--- src/rtl/stream_arbiter.sv ---
// Round-robin stream arbiter with burst lock and a registered output stage.
// N producers share one sink; each output beat carries the index of its source.
module stream_arbiter #(
  parameter type T         = logic [7:0],
  parameter int  N         = 4,
  parameter int  MAX_BURST = 2,
  localparam int IW        = (N > 1) ? $clog2(N) : 1,
  localparam int CW        = $clog2(MAX_BURST + 1)
) (
  input  logic          clock,
  input  logic          reset,
  input  logic [N-1:0]  receiver_valid,
  output logic [N-1:0]  receiver_ready,
  input  T     [N-1:0]  receiver_data,
  output logic          sender_valid,
  input  logic          sender_ready,
  output T              sender_data,
  output logic [IW-1:0] sender_source
);

  // Output stage and arbitration state
  logic          r_valid;
  T              r_data;
  logic [IW-1:0] r_source;
  logic [IW-1:0] r_pointer;   // last granted requester; search starts just after it
  logic [IW-1:0] r_owner;     // requester holding the current burst
  logic [CW-1:0] r_burst;     // beats granted to r_owner in the current burst

  logic          w_load;
  logic          w_lock;
  logic          w_any;
  logic          w_accept;
  logic          w_found;
  logic [IW-1:0] w_search;
  logic [IW-1:0] w_grant;

  // Output register can take a beat when empty or draining this cycle
  assign w_load = !r_valid || sender_ready;

  // Owner keeps the grant while its burst is open and it still has data
  assign w_lock = (r_burst != '0) && (r_burst < CW'(MAX_BURST)) && receiver_valid[r_owner];

  // Round-robin search: pointer+1, pointer+2, ... wrapping, pointer itself last
  always_comb begin
    w_found  = 1'b0;
    w_search = '0;
    for (int k = 1; k <= N; k++) begin
      if (!w_found && receiver_valid[(int'(r_pointer) + k) % N]) begin
        w_found  = 1'b1;
        w_search = IW'((int'(r_pointer) + k) % N);
      end
    end
  end

  assign w_grant  = w_lock ? r_owner : w_search;
  assign w_any    = w_lock || (|receiver_valid);
  assign w_accept = w_load && w_any;

  // One-hot ready toward the granted producer; forced low while in reset
  generate
    for (genvar gi = 0; gi < N; gi++) begin : g_ready
      assign receiver_ready[gi] = reset && w_accept && (w_grant == IW'(gi));
    end
  endgenerate

  // Output stage load, grant bookkeeping and burst counting
  always_ff @(posedge clock or negedge reset) begin
    if (!reset) begin
      r_valid   <= 1'b0;
      r_data    <= '0;
      r_source  <= '0;
      r_pointer <= IW'(N - 1);
      r_owner   <= '0;
      r_burst   <= '0;
    end else if (w_load) begin
      if (w_any) begin
        r_valid   <= 1'b1;
        r_data    <= receiver_data[w_grant];
        r_source  <= w_grant;
        r_pointer <= w_grant;
        r_owner   <= w_grant;
        // lock implies r_burst < MAX_BURST, so the increment never wraps
        r_burst   <= w_lock ? (r_burst + CW'(1)) : CW'(1);
      end else begin
        r_valid   <= 1'b0;
        r_burst   <= '0;
      end
    end
  end

  assign sender_valid  = r_valid;
  assign sender_data   = r_data;
  assign sender_source = r_source;

endmodule

--- config.mk ---
export PLATFORM = asap7
export DESIGN_NAME = stream_arbiter
export DESIGN_NICKNAME = d
export VERILOG_FILES = /design/src/rtl/stream_arbiter.sv
export SDC_FILE = /design/constraint.sdc
export NUM_CORES = 1
export LEC_CHECK = 0
export BUFFER_PORTS_ARGS = -buffer_cell BUFx2_ASAP7_75t_R
export CAP_MARGIN = 20
export CORE_ASPECT_RATIO = 1.4
export CORE_MARGIN = 1
export CORE_UTILIZATION = 51
export CORNER = TC
export CTS_CLUSTER_DIAMETER = 30
export DETAILED_ROUTE_END_ITERATION = 10
export GPL_TIMING_DRIVEN = 0
export PLACE_DENSITY = 0.81
export SLEW_MARGIN = 10
export SYNTH_ARGS = -nofsm -noshare
export SYNTH_HDL_FRONTEND = slang
export SYNTH_SLANG_ARGS = --single-unit
--- constraint.sdc ---
# times in ps, capacitances in fF
create_clock -name clock -period 495 [get_ports clock]
set_input_delay 123.75 -clock clock [delete_from_list [all_inputs] [get_ports clock]]
set_output_delay 123.75 -clock clock [all_outputs]
set_load 0.5 [all_outputs]
==> flow_summary.json, run 1 <==
{
  "ys_types": 33,
  "cp_data_arrival_time_ps": 367,
  "areaGrowthSynthToFinish_pct": 34.5,
  "core_area_sq_um": 36.4,
  "initial_core_util_pct": 54.1,
  "grt_max_degree": 20,
  "synth.cell_area_sq_um": 19.7,
  "p_leak_nw": 18.0,
  "yosys-top-cells-area": "DFFASRHQNx1 (29%), AND3x1 (8.0%), AO31x2 (7.1%)",
  "synth_top_cell_area_share_pct": 28.9,
  "post_dp_cell_area_sq_um": 25.6,
  "finalCriticalPeriod_ps": 491,
  "dp_cells": 268,
  "grt_overflow": 0,
  "slew_headroom_pct": 73.7,
  "synth_top_area_cell": "DFFASRHQNx1",
  "num_rows": 26,
  "min_path_cells": 2,
  "nFillCells": 217,
  "synth_most_common_cell": "AND3x1",
  "place.gp.congestion": 0.505,
  "total_power_mw": 0.319,
  "wl_m2_um": 152,
  "dr_wl_m3_um": 261,
  "async_flop_share_pct": 100,
  "via_per_inst": 6.54,
  "synth-seq-area-share_pct": 28.9,
  "post-route-period-util_pct": 99.2,
  "slew_viol_final": 0,
  "r2r_slack_ps": 155,
  "grt_pass1_vias": 1818,
  "required_ps": 371,
  "setup.worst_path.start_class": "input pin",
  "dieHeight_um": 9.35,
  "grt_pass1_wl_um": 798,
  "status": "finished, final reports clean",
  "io_buffers": 52,
  "drtIter0Drc": 87,
  "vias": 1806,
  "r2r_end": "sender_data[5]$_DFFE_PN0P_",
  "fin_nets": 264,
  "fmax_mhz": 2040,
  "hold_class": "reg -> reg",
  "numCtsBuffers": 3,
  "postRouteWirelength_um": 496,
  "r2r-start": "sender_source[0]$_DFFE_PN0P_",
  "clkTransAtPathRegs_ps": 28,
  "cp_max_fo": 6,
  "setup_viol": 0,
  "endpoint_kind": "output port",
  "root_buffer": "BUFx2",
  "power_density_nw_per_um2": 12000,
  "syn_inst": 150,
  "skew_ps": 3.04,
  "drive_above_1_share_pct": 52.2,
  "rsz0062_at_grt": "no",
  "antenna-diode-count": 0,
  "io-pin-count": 54,
  "peakVddDrop_mv": 4.34,
  "die-area_sq_um": 67.8,
  "worst_slew_pin_slew_ps": 84.2,
  "dr.pass1.iters": 2,
  "cts_tree": "done",
  "ys_ff_latch": 15,
  "fin_area_sq_um": 26.5,
  "syn_area_per_cell_sq_um": 0.131,
  "synth_common_cells": "AND3x1 (18), INVx1 (16), DFFASRHQNx1 (15)",
  "post-route-drc-count": 0,
  "wire_per_inst_um": 1.80,
  "final_cells": 276,
  "grt_usage_pct": 9.24,
  "cts.sinks": 15,
  "ant_nets": 0,
  "cap_violations": 0,
  "insertion_delay_ps": 44,
  "hpwl_um": 410,
  "fin_util_pct": 72.8,
  "cts.path.max_buffers": 2,
  "hold_violations": 0,
  "synthFlopType": "DFFASRHQNx1",
  "hp-start": "sender_data[7]$_DFFE_PN0P_",
  "yosysWarnings": 1,
  "die_w_um": 7.25,
  "criticalPathCategory": "in -> out",
  "htree_levels": 1,
  "min_to": "sender_data[7]$_DFFE_PN0P_",
  "r2r.worst_path.cells": 8,
  "dr_wl_m4_um": 49
}
## logic make-up after synthesis
family | count (synthesis) | share of synthesized area [%]
buf+inv | 26 | 7.93
simple gates | 55 | 26.1
other cells | 1 | 0.222
compound gates | 53 | 36.8
flops | 15 | 28.9
## stage by stage
step | hold slack (ps) | setup slack (ps) | TNS, ps
floorplan | 69.5 | 33.2 | 0
global route | 73.7 | 0.0451 | 0
detailed placement | 73.6 | -15.6 | -38.8
CTS | 72.4 | 0.715 | 0
global placement | 73.2 | -13.2 | -29.8
finish | 71.6 | 4.01 | 0
## worst max path at each step
stage / from / to / slack (ps) / cells past startpoint
after floorplan: receiver_valid[2] / receiver_ready[0] / 33 / 7
after global placement: receiver_valid[3] / receiver_ready[0] / -13 / 8
after detailed placement: receiver_valid[0] / receiver_ready[1] / -16 / 8
after CTS: receiver_valid[3] / receiver_ready[1] / 0.7 / 8
after global routing: receiver_valid[0] / receiver_ready[1] / 0.05 / 8
final: receiver_valid[0] / receiver_ready[1] / 4 / 8
## cell usage in the layout, fill, tap and decap left out, types with 3 or more instances in the layout
cell type and count:
DFFASRHQNx1 15, AO221x2 6, INVx1 16, NAND2x1 4
AO21x1 8, AO221x1 7, BUFx2 59, AO21x2 4
AO22x1 3, TIEHIx1 15, AO31x2 6, AND3x1 18
AND2x2 10, NOR2x1 9, AND4x1 3, OA21x2 8
BUFx3 6
## sequential cells by signal, indices dropped and copies added, names as in the netlist
signal / flops
r_burst: 2
sender_data: 8
sender_valid: 1
r_pointer: 2
sender_source: 2
## area by class of cell
| cell class | instances | area (sq um) | area share, % |
|---|---|---|---|
| Tap cell | 52 | 1.52 | 5.73 |
| Sequential cell | 15 | 5.69 | 21.5 |
| Multi-Input combinational cell | 108 | 12.5 | 47.1 |
| Inverter | 18 | 0.816 | 3.08 |
| Timing Repair Buffer | 57 | 4.23 | 16.0 |
| Buffer | 7 | 0.671 | 2.53 |
| Clock buffer | 4 | 0.423 | 1.60 |
| Tie cell | 15 | 0.656 | 2.48 |
## layer usage
layer	part of all wire (%)	global-route usage (%)	up-vias
M2	31	17.5	964
M7	0	0	-
M3	53	20.1	122
M4	9.9	2.34	32
M6	0	0	0
M1	-	-	688
M5	6.7	4.57	0
## power breakdown
part           switching [mW]  internal, mW
Sequential             0.0127        0.0583
Clock                  0.0120        0.0147
Combinational           0.103         0.119
Total                   0.127         0.192
## critical path, cell delays in order
cell and delay [ps]:
BUFx2 23, AND2x2 24, AO21x2 30, AO22x2 35
OR4x2 53, NAND2x2 20, AND4x2 37, BUFx2 19
## timing repair
| action | in CTS | in global routing |
|---|---|---|
| setup buffers | 4 | 1 |
| setup endpoints to repair | 3 | 3 |
| hold buffers | 0 | 0 |
| hold endpoints to repair | 0 | 0 |
| gates resized for setup | 1 | 2 |
| pin swaps | 3 | 1 |
Power figures use the tool's default switching activity.
==> inputs of run 2 (changes only) <==
--- a/config.mk
+++ b/config.mk
@@ -12,9 +12,10 @@
 export CORE_UTILIZATION = 51
 export CORNER = TC
 export CTS_CLUSTER_DIAMETER = 30
+export CTS_CLUSTER_SIZE = 24
 export DETAILED_ROUTE_END_ITERATION = 10
 export GPL_TIMING_DRIVEN = 0
-export PLACE_DENSITY = 0.81
+export PLACE_DENSITY = 0.92
 export SLEW_MARGIN = 10
 export SYNTH_ARGS = -nofsm -noshare
 export SYNTH_HDL_FRONTEND = slang
==> flow_summary.json, run 2 (synthesis gave the netlist of run 1 again) <==
{
  "status": "finished, final reports clean",
  "post_dp_cell_area_sq_um": 25.6,
  "cp_data_arrival_time_ps": 369,
  "cp_cell_sequence": "BUFx2 > AND2x2 > AO21x1 > AO22x2 > OR4x2 > NAND2x2 > AND4x2 > BUFx2",
  "setup.worst_path.start_class": "input pin",
  "hpwl_um": 388,
  "power_density_nw_per_um2": 11900,
  "max_stage_delay_ps": 53,
  "hold_violations": 0,
  "fin_nets": 266,
  "grt_pass1_vias": 1729,
  "p_leak_nw": 18.0,
  "fmax_mhz": 2030,
  "root_buffer": "BUFx2",
  "grt_overflow": 0,
  "whs_ps": 71.0,
  "required_ps": 371,
  "die-area_sq_um": 67.8,
  "final_common_cell": "BUFx2",
  "wl_m2_um": 140,
  "core_area_sq_um": 36.4,
  "cp_max_fo": 6,
  "dr_wl_m4_um": 53,
  "clkTransAtPathRegs_ps": 26,
  "post-route-drc-count": 0,
  "endpoint_kind": "output port",
  "setup_viol": 0,
  "dr_wl_m3_um": 259,
  "post-route-period-util_pct": 99.6,
  "wire_per_inst_um": 1.73,
  "slew_headroom_pct": 73.2,
  "cap_violations": 0,
  "dieHeight_um": 9.35,
  "cts.sinks": 15,
  "drive_above_1_share_pct": 51.8,
  "antenna-diode-count": 0,
  "final_cell_mix": "BUFx2 (60), AND3x1 (18), INVx1 (16)",
  "postRouteWirelength_um": 482,
  "cts.path.max_buffers": 2,
  "peakVddDrop_mv": 4.86,
  "criticalPathCategory": "in -> out",
  "crit_path_top_delay_cell": "OR4x2",
  "cp_common_cell": "BUFx2",
  "slew_viol_final": 0,
  "hold_buffers": 0,
  "timing.final.ws_setup_ps": 1.81,
  "place_ws_ps": -13.8,
  "initial_core_util_pct": 54.1,
  "via_per_inst": 6.49,
  "num_rows": 26,
  "ant_nets": 0,
  "total_power_mw": 0.316,
  "grt_pass1_wl_um": 757,
  "grt_usage_pct": 8.63,
  "worst_slew_pin_slew_ps": 85.8,
  "fin_area_sq_um": 26.5,
  "die_w_um": 7.25,
  "dr.pass1.iters": 2,
  "nFillCells": 196,
  "hold_class": "reg -> reg",
  "drtIter0Drc": 86,
  "grt_max_degree": 20,
  "insertion_delay_ps": 43,
  "vias": 1804,
  "numCtsBuffers": 3,
  "largest_register_ffs": 8,
  "finalCriticalPeriod_ps": 493,
  "areaGrowthSynthToFinish_pct": 34.6,
  "skew_ps": 3.97,
  "io-pin-count": 54,
  "io_buffers": 52,
  "htree_levels": 1,
  "place.gp.congestion": 0.492,
  "cts_tree": "done"
}
-- run 2: cell types whose count changed in the layout (fill, tap and decap cells not counted) --
| cell | change |
|---|---|
| BUFx10 | -1 |
| BUFx3 | +2 |
| AO21x2 | -2 |
| BUFx2 | +1 |
| AO21x1 | +2 |
-- run 2: layout make-up --
cell class	count	area, sq um	area share [%]
inverter	18	0.816	3.08
sequential	15	5.69	21.5
tap	52	1.52	5.72
multi-input combinational	108	12.5	47.0
clock buffer	4	0.292	1.10
timing repair buffer	59	4.40	16.6
buffer	7	0.671	2.53
tie	15	0.656	2.48
-- run 2: through the flow --
stage | cells | util (%) | setup TNS (ps)
finish | 278 | 72.8 | 0
global placement | 268 | 70.4 | -30.7
detailed placement | 268 | 70.4 | -35.1
global route | 278 | 72.8 | -1.57
floorplan | 164 | - | 0
CTS | 275 | 72.0 | 0
-- run 2: critical path: cells and delay by family --
family | cells | cell delay [ps]
buf+inv | 2 | 42
simple gates | 4 | 135
compound gates | 2 | 66
-- run 2: worst paths after layout --
kind,start,to,slack [ps],cells after the start
worst max-delay path,receiver_valid[0],receiver_ready[0],2,8
worst min-delay path,sender_data[5]$_DFFE_PN0P_,sender_data[5]$_DFFE_PN0P_,71,2
worst max register to register,sender_source[0]$_DFFE_PN0P_,sender_data[5]$_DFFE_PN0P_,134,9
worst min register to register,sender_data[5]$_DFFE_PN0P_,sender_data[5]$_DFFE_PN0P_,71,2
min in group asynchronous,reset,sender_data[7]$_DFFE_PN0P_,84,1
max in group asynchronous,reset,r_pointer[1]$_DFFE_PN1P_,359,1
-- run 2: what timing repair did --
item,4_1_cts,5_1_grt
resized for setup,1,0
setup endpoints to repair,3,2
pin swaps,3,1
endpoints found under the hold margin,0,0
setup buffers,3,4
-- run 2: report_power, final --
group          leakage [nW]  switching [mW]  total (mW)  internal, mW
registers              2.65          0.0129      0.0712        0.0583
logic                  15.1           0.103       0.225         0.122
clock network         0.273          0.0114      0.0196       0.00823
-- run 2: metal layers --
layer	global-route usage [%]	vias to the layer above	part of all wire (%)
M2	16.1	935	29
M7	0	-	0
M1	-	692	-
M6	0	0	0
M3	19.6	143	54
M4	2.28	34	11
M5	3.41	0	5.8
==> inputs of run 3 (changes only) <==
--- a/config.mk
+++ b/config.mk
@@ -9,13 +9,14 @@
 export CAP_MARGIN = 20
 export CORE_ASPECT_RATIO = 1.4
 export CORE_MARGIN = 1
-export CORE_UTILIZATION = 51
+export CORE_UTILIZATION = 40
 export CORNER = TC
 export CTS_CLUSTER_DIAMETER = 30
 export CTS_CLUSTER_SIZE = 24
 export DETAILED_ROUTE_END_ITERATION = 10
 export GPL_TIMING_DRIVEN = 0
-export PLACE_DENSITY = 0.92
+export HOLD_SLACK_MARGIN = 3.0
+export PLACE_DENSITY = 0.78
 export SLEW_MARGIN = 10
 export SYNTH_ARGS = -nofsm -noshare
 export SYNTH_HDL_FRONTEND = slang
==> constraint.sdc (replaced) <==
# times in ps, capacitances in fF
create_clock -name clock -period 460 [get_ports clock]
set_input_delay 115 -clock clock [delete_from_list [all_inputs] [get_ports clock]]
set_output_delay 115 -clock clock [all_outputs]
set_load 0.5 [all_outputs]
==> flow_summary.json, run 3 (synthesis gave the netlist of run 1 again) <==
{
  "status": "finished, final reports clean",
  "cp_data_arrival_time_ps": 343,
  "num_rows": 30,
  "endpoint_kind": "output port",
  "dr.pass1.iters": 4,
  "max_stage_delay_ps": 51,
  "grt_max_degree": 20,
  "ant_nets": 0,
  "setup.worst_path.start_class": "input pin",
  "io-pin-count": 54,
  "finalCriticalPeriod_ps": 458,
  "dieHeight_um": 10.3,
  "via_per_inst": 6.16,
  "p_leak_nw": 18.3,
  "grt_pass1_vias": 1740,
  "fin_util_pct": 56.3,
  "slew_headroom_pct": 74.1,
  "post-route-drc-count": 0,
  "grt_pass1_wl_um": 752,
  "clkTransAtPathRegs_ps": 30,
  "core_area_sq_um": 47.7,
  "grt_usage_pct": 7.21,
  "slew_viol_final": 0,
  "worst_slew_pin_slew_ps": 82.9,
  "crit_path_top_delay_cell": "OR4x2",
  "criticalPathCategory": "in -> out",
  "required_ps": 345,
  "cp_max_fo": 10,
  "cts.sinks": 15,
  "numCtsBuffers": 3,
  "initial_core_util_pct": 41.3,
  "peakVddDrop_mv": 6.65,
  "wire_per_inst_um": 1.65,
  "die_w_um": 7.93,
  "drive_above_1_share_pct": 52.0,
  "postRouteWirelength_um": 471,
  "drtIter0Drc": 37,
  "cap_violations": 0,
  "vias": 1757,
  "hpwl_um": 389,
  "fin_nets": 265,
  "hold_class": "reg -> reg",
  "rsz0062_at_grt": "yes",
  "wl_m2_um": 151,
  "hold_violations": 0,
  "antenna-diode-count": 0,
  "setup_viol": 0,
  "io_buffers": 52,
  "areaGrowthSynthToFinish_pct": 36.3,
  "power_density_nw_per_um2": 12800,
  "largest_register_ffs": 8,
  "final_cell_mix": "BUFx2 (56), AND3x1 (18), INVx1 (16)",
  "fin_setup_tns_ps": 0,
  "dr_wl_m4_um": 56,
  "hold_buffers": 0,
  "root_buffer": "BUFx2",
  "final_common_cell": "BUFx2",
  "insertion_delay_ps": 45,
  "skew_ps": 4.18,
  "cts.path.max_buffers": 2,
  "place.gp.congestion": 0.520,
  "post-route-period-util_pct": 99.5,
  "cts_tree": "done",
  "total_power_mw": 0.342,
  "cp_cell_sequence": "BUFx6f > AND2x4 > AO21x1 > AO22x2 > OR4x2 > NAND2x2 > AND4x2 > BUFx3",
  "grt_overflow": 0,
  "dr_wl_m3_um": 235,
  "fmax_mhz": 2190,
  "htree_levels": 1,
  "die-area_sq_um": 81.7
}
==> run 3: cell count changes in the layout (fill, tap and decap cells not counted) <==
cell and change:
BUFx2 -4, AO21x2 +1, BUFx3 +2, AO21x1 -1
BUFx10 +1
==> run 3: final timing paths <==
kind	from	end	slack (ps)	cells after the start
hold / removal	sender_data[1]$_DFFE_PN0P_	sender_data[1]$_DFFE_PN0P_	72	2
hold reg to reg	sender_data[1]$_DFFE_PN0P_	sender_data[1]$_DFFE_PN0P_	72	2
min in group asynchronous	reset	sender_data[0]$_DFFE_PN0P_	75	1
setup / recovery	receiver_valid[2]	receiver_ready[0]	2	8
max in group asynchronous	reset	r_pointer[0]$_DFFE_PN1P_	337	1
setup reg to reg	sender_source[0]$_DFFE_PN0P_	sender_data[5]$_DFFE_PN0P_	129	8
==> run 3: cell type report <==
class | count | area, sq um
Clock buffer | 4 | 0.423
Buffer | 7 | 0.671
Timing Repair Buffer | 58 | 4.36
Tie cell | 15 | 0.656
Fill cell | 266 | 20.8
Tap cell | 60 | 1.75
Multi-Input combinational cell | 108 | 12.5
Sequential cell | 15 | 5.69
Inverter | 18 | 0.816
==> run 3: worst max-delay path, delay by kind of cell <==
family | cells | cell delay [ps]
AND/OR/NAND/NOR | 4 | 127
AO/OA/AOI/OAI | 2 | 64
buffers and inverters | 2 | 34
==> run 3: what timing repair did <==
action                                  4_1_cts  5_1_grt
setup buffers                                 5        1
pin swaps                                     4        3
gates resized for setup                       3        2
endpoints found under the setup margin        4        2
==> run 3: routing by layer <==
metal  part of all wire, %  global-route usage, %
M7                       0                      0
M6                       0                      0
M5                     5.7                   3.03
M4                      12                   2.28
M3                      50                   15.2
M2                      32                   14.5
==> run 3: power breakdown <==
group          internal [mW]  total (mW)  switching, mW
registers             0.0627      0.0756         0.0128
clock network         0.0158      0.0290         0.0132
logic                  0.128       0.238          0.110
==> run 3: stage by stage <==
step | setup WS, ps | cell area, sq um | std cells | hold slack, ps
final | 2.35 | 26.8 | 285 | 71.6
after global routing | -4.08 | 26.8 | 285 | 74.3
after CTS | 0.616 | 26.7 | 284 | 72.2
after detailed placement | -34.4 | 25.8 | 276 | 73.4
after global placement | -32.6 | 25.8 | 276 | 72.9
after floorplan | 15.7 | 20.3 | 164 | 69.5
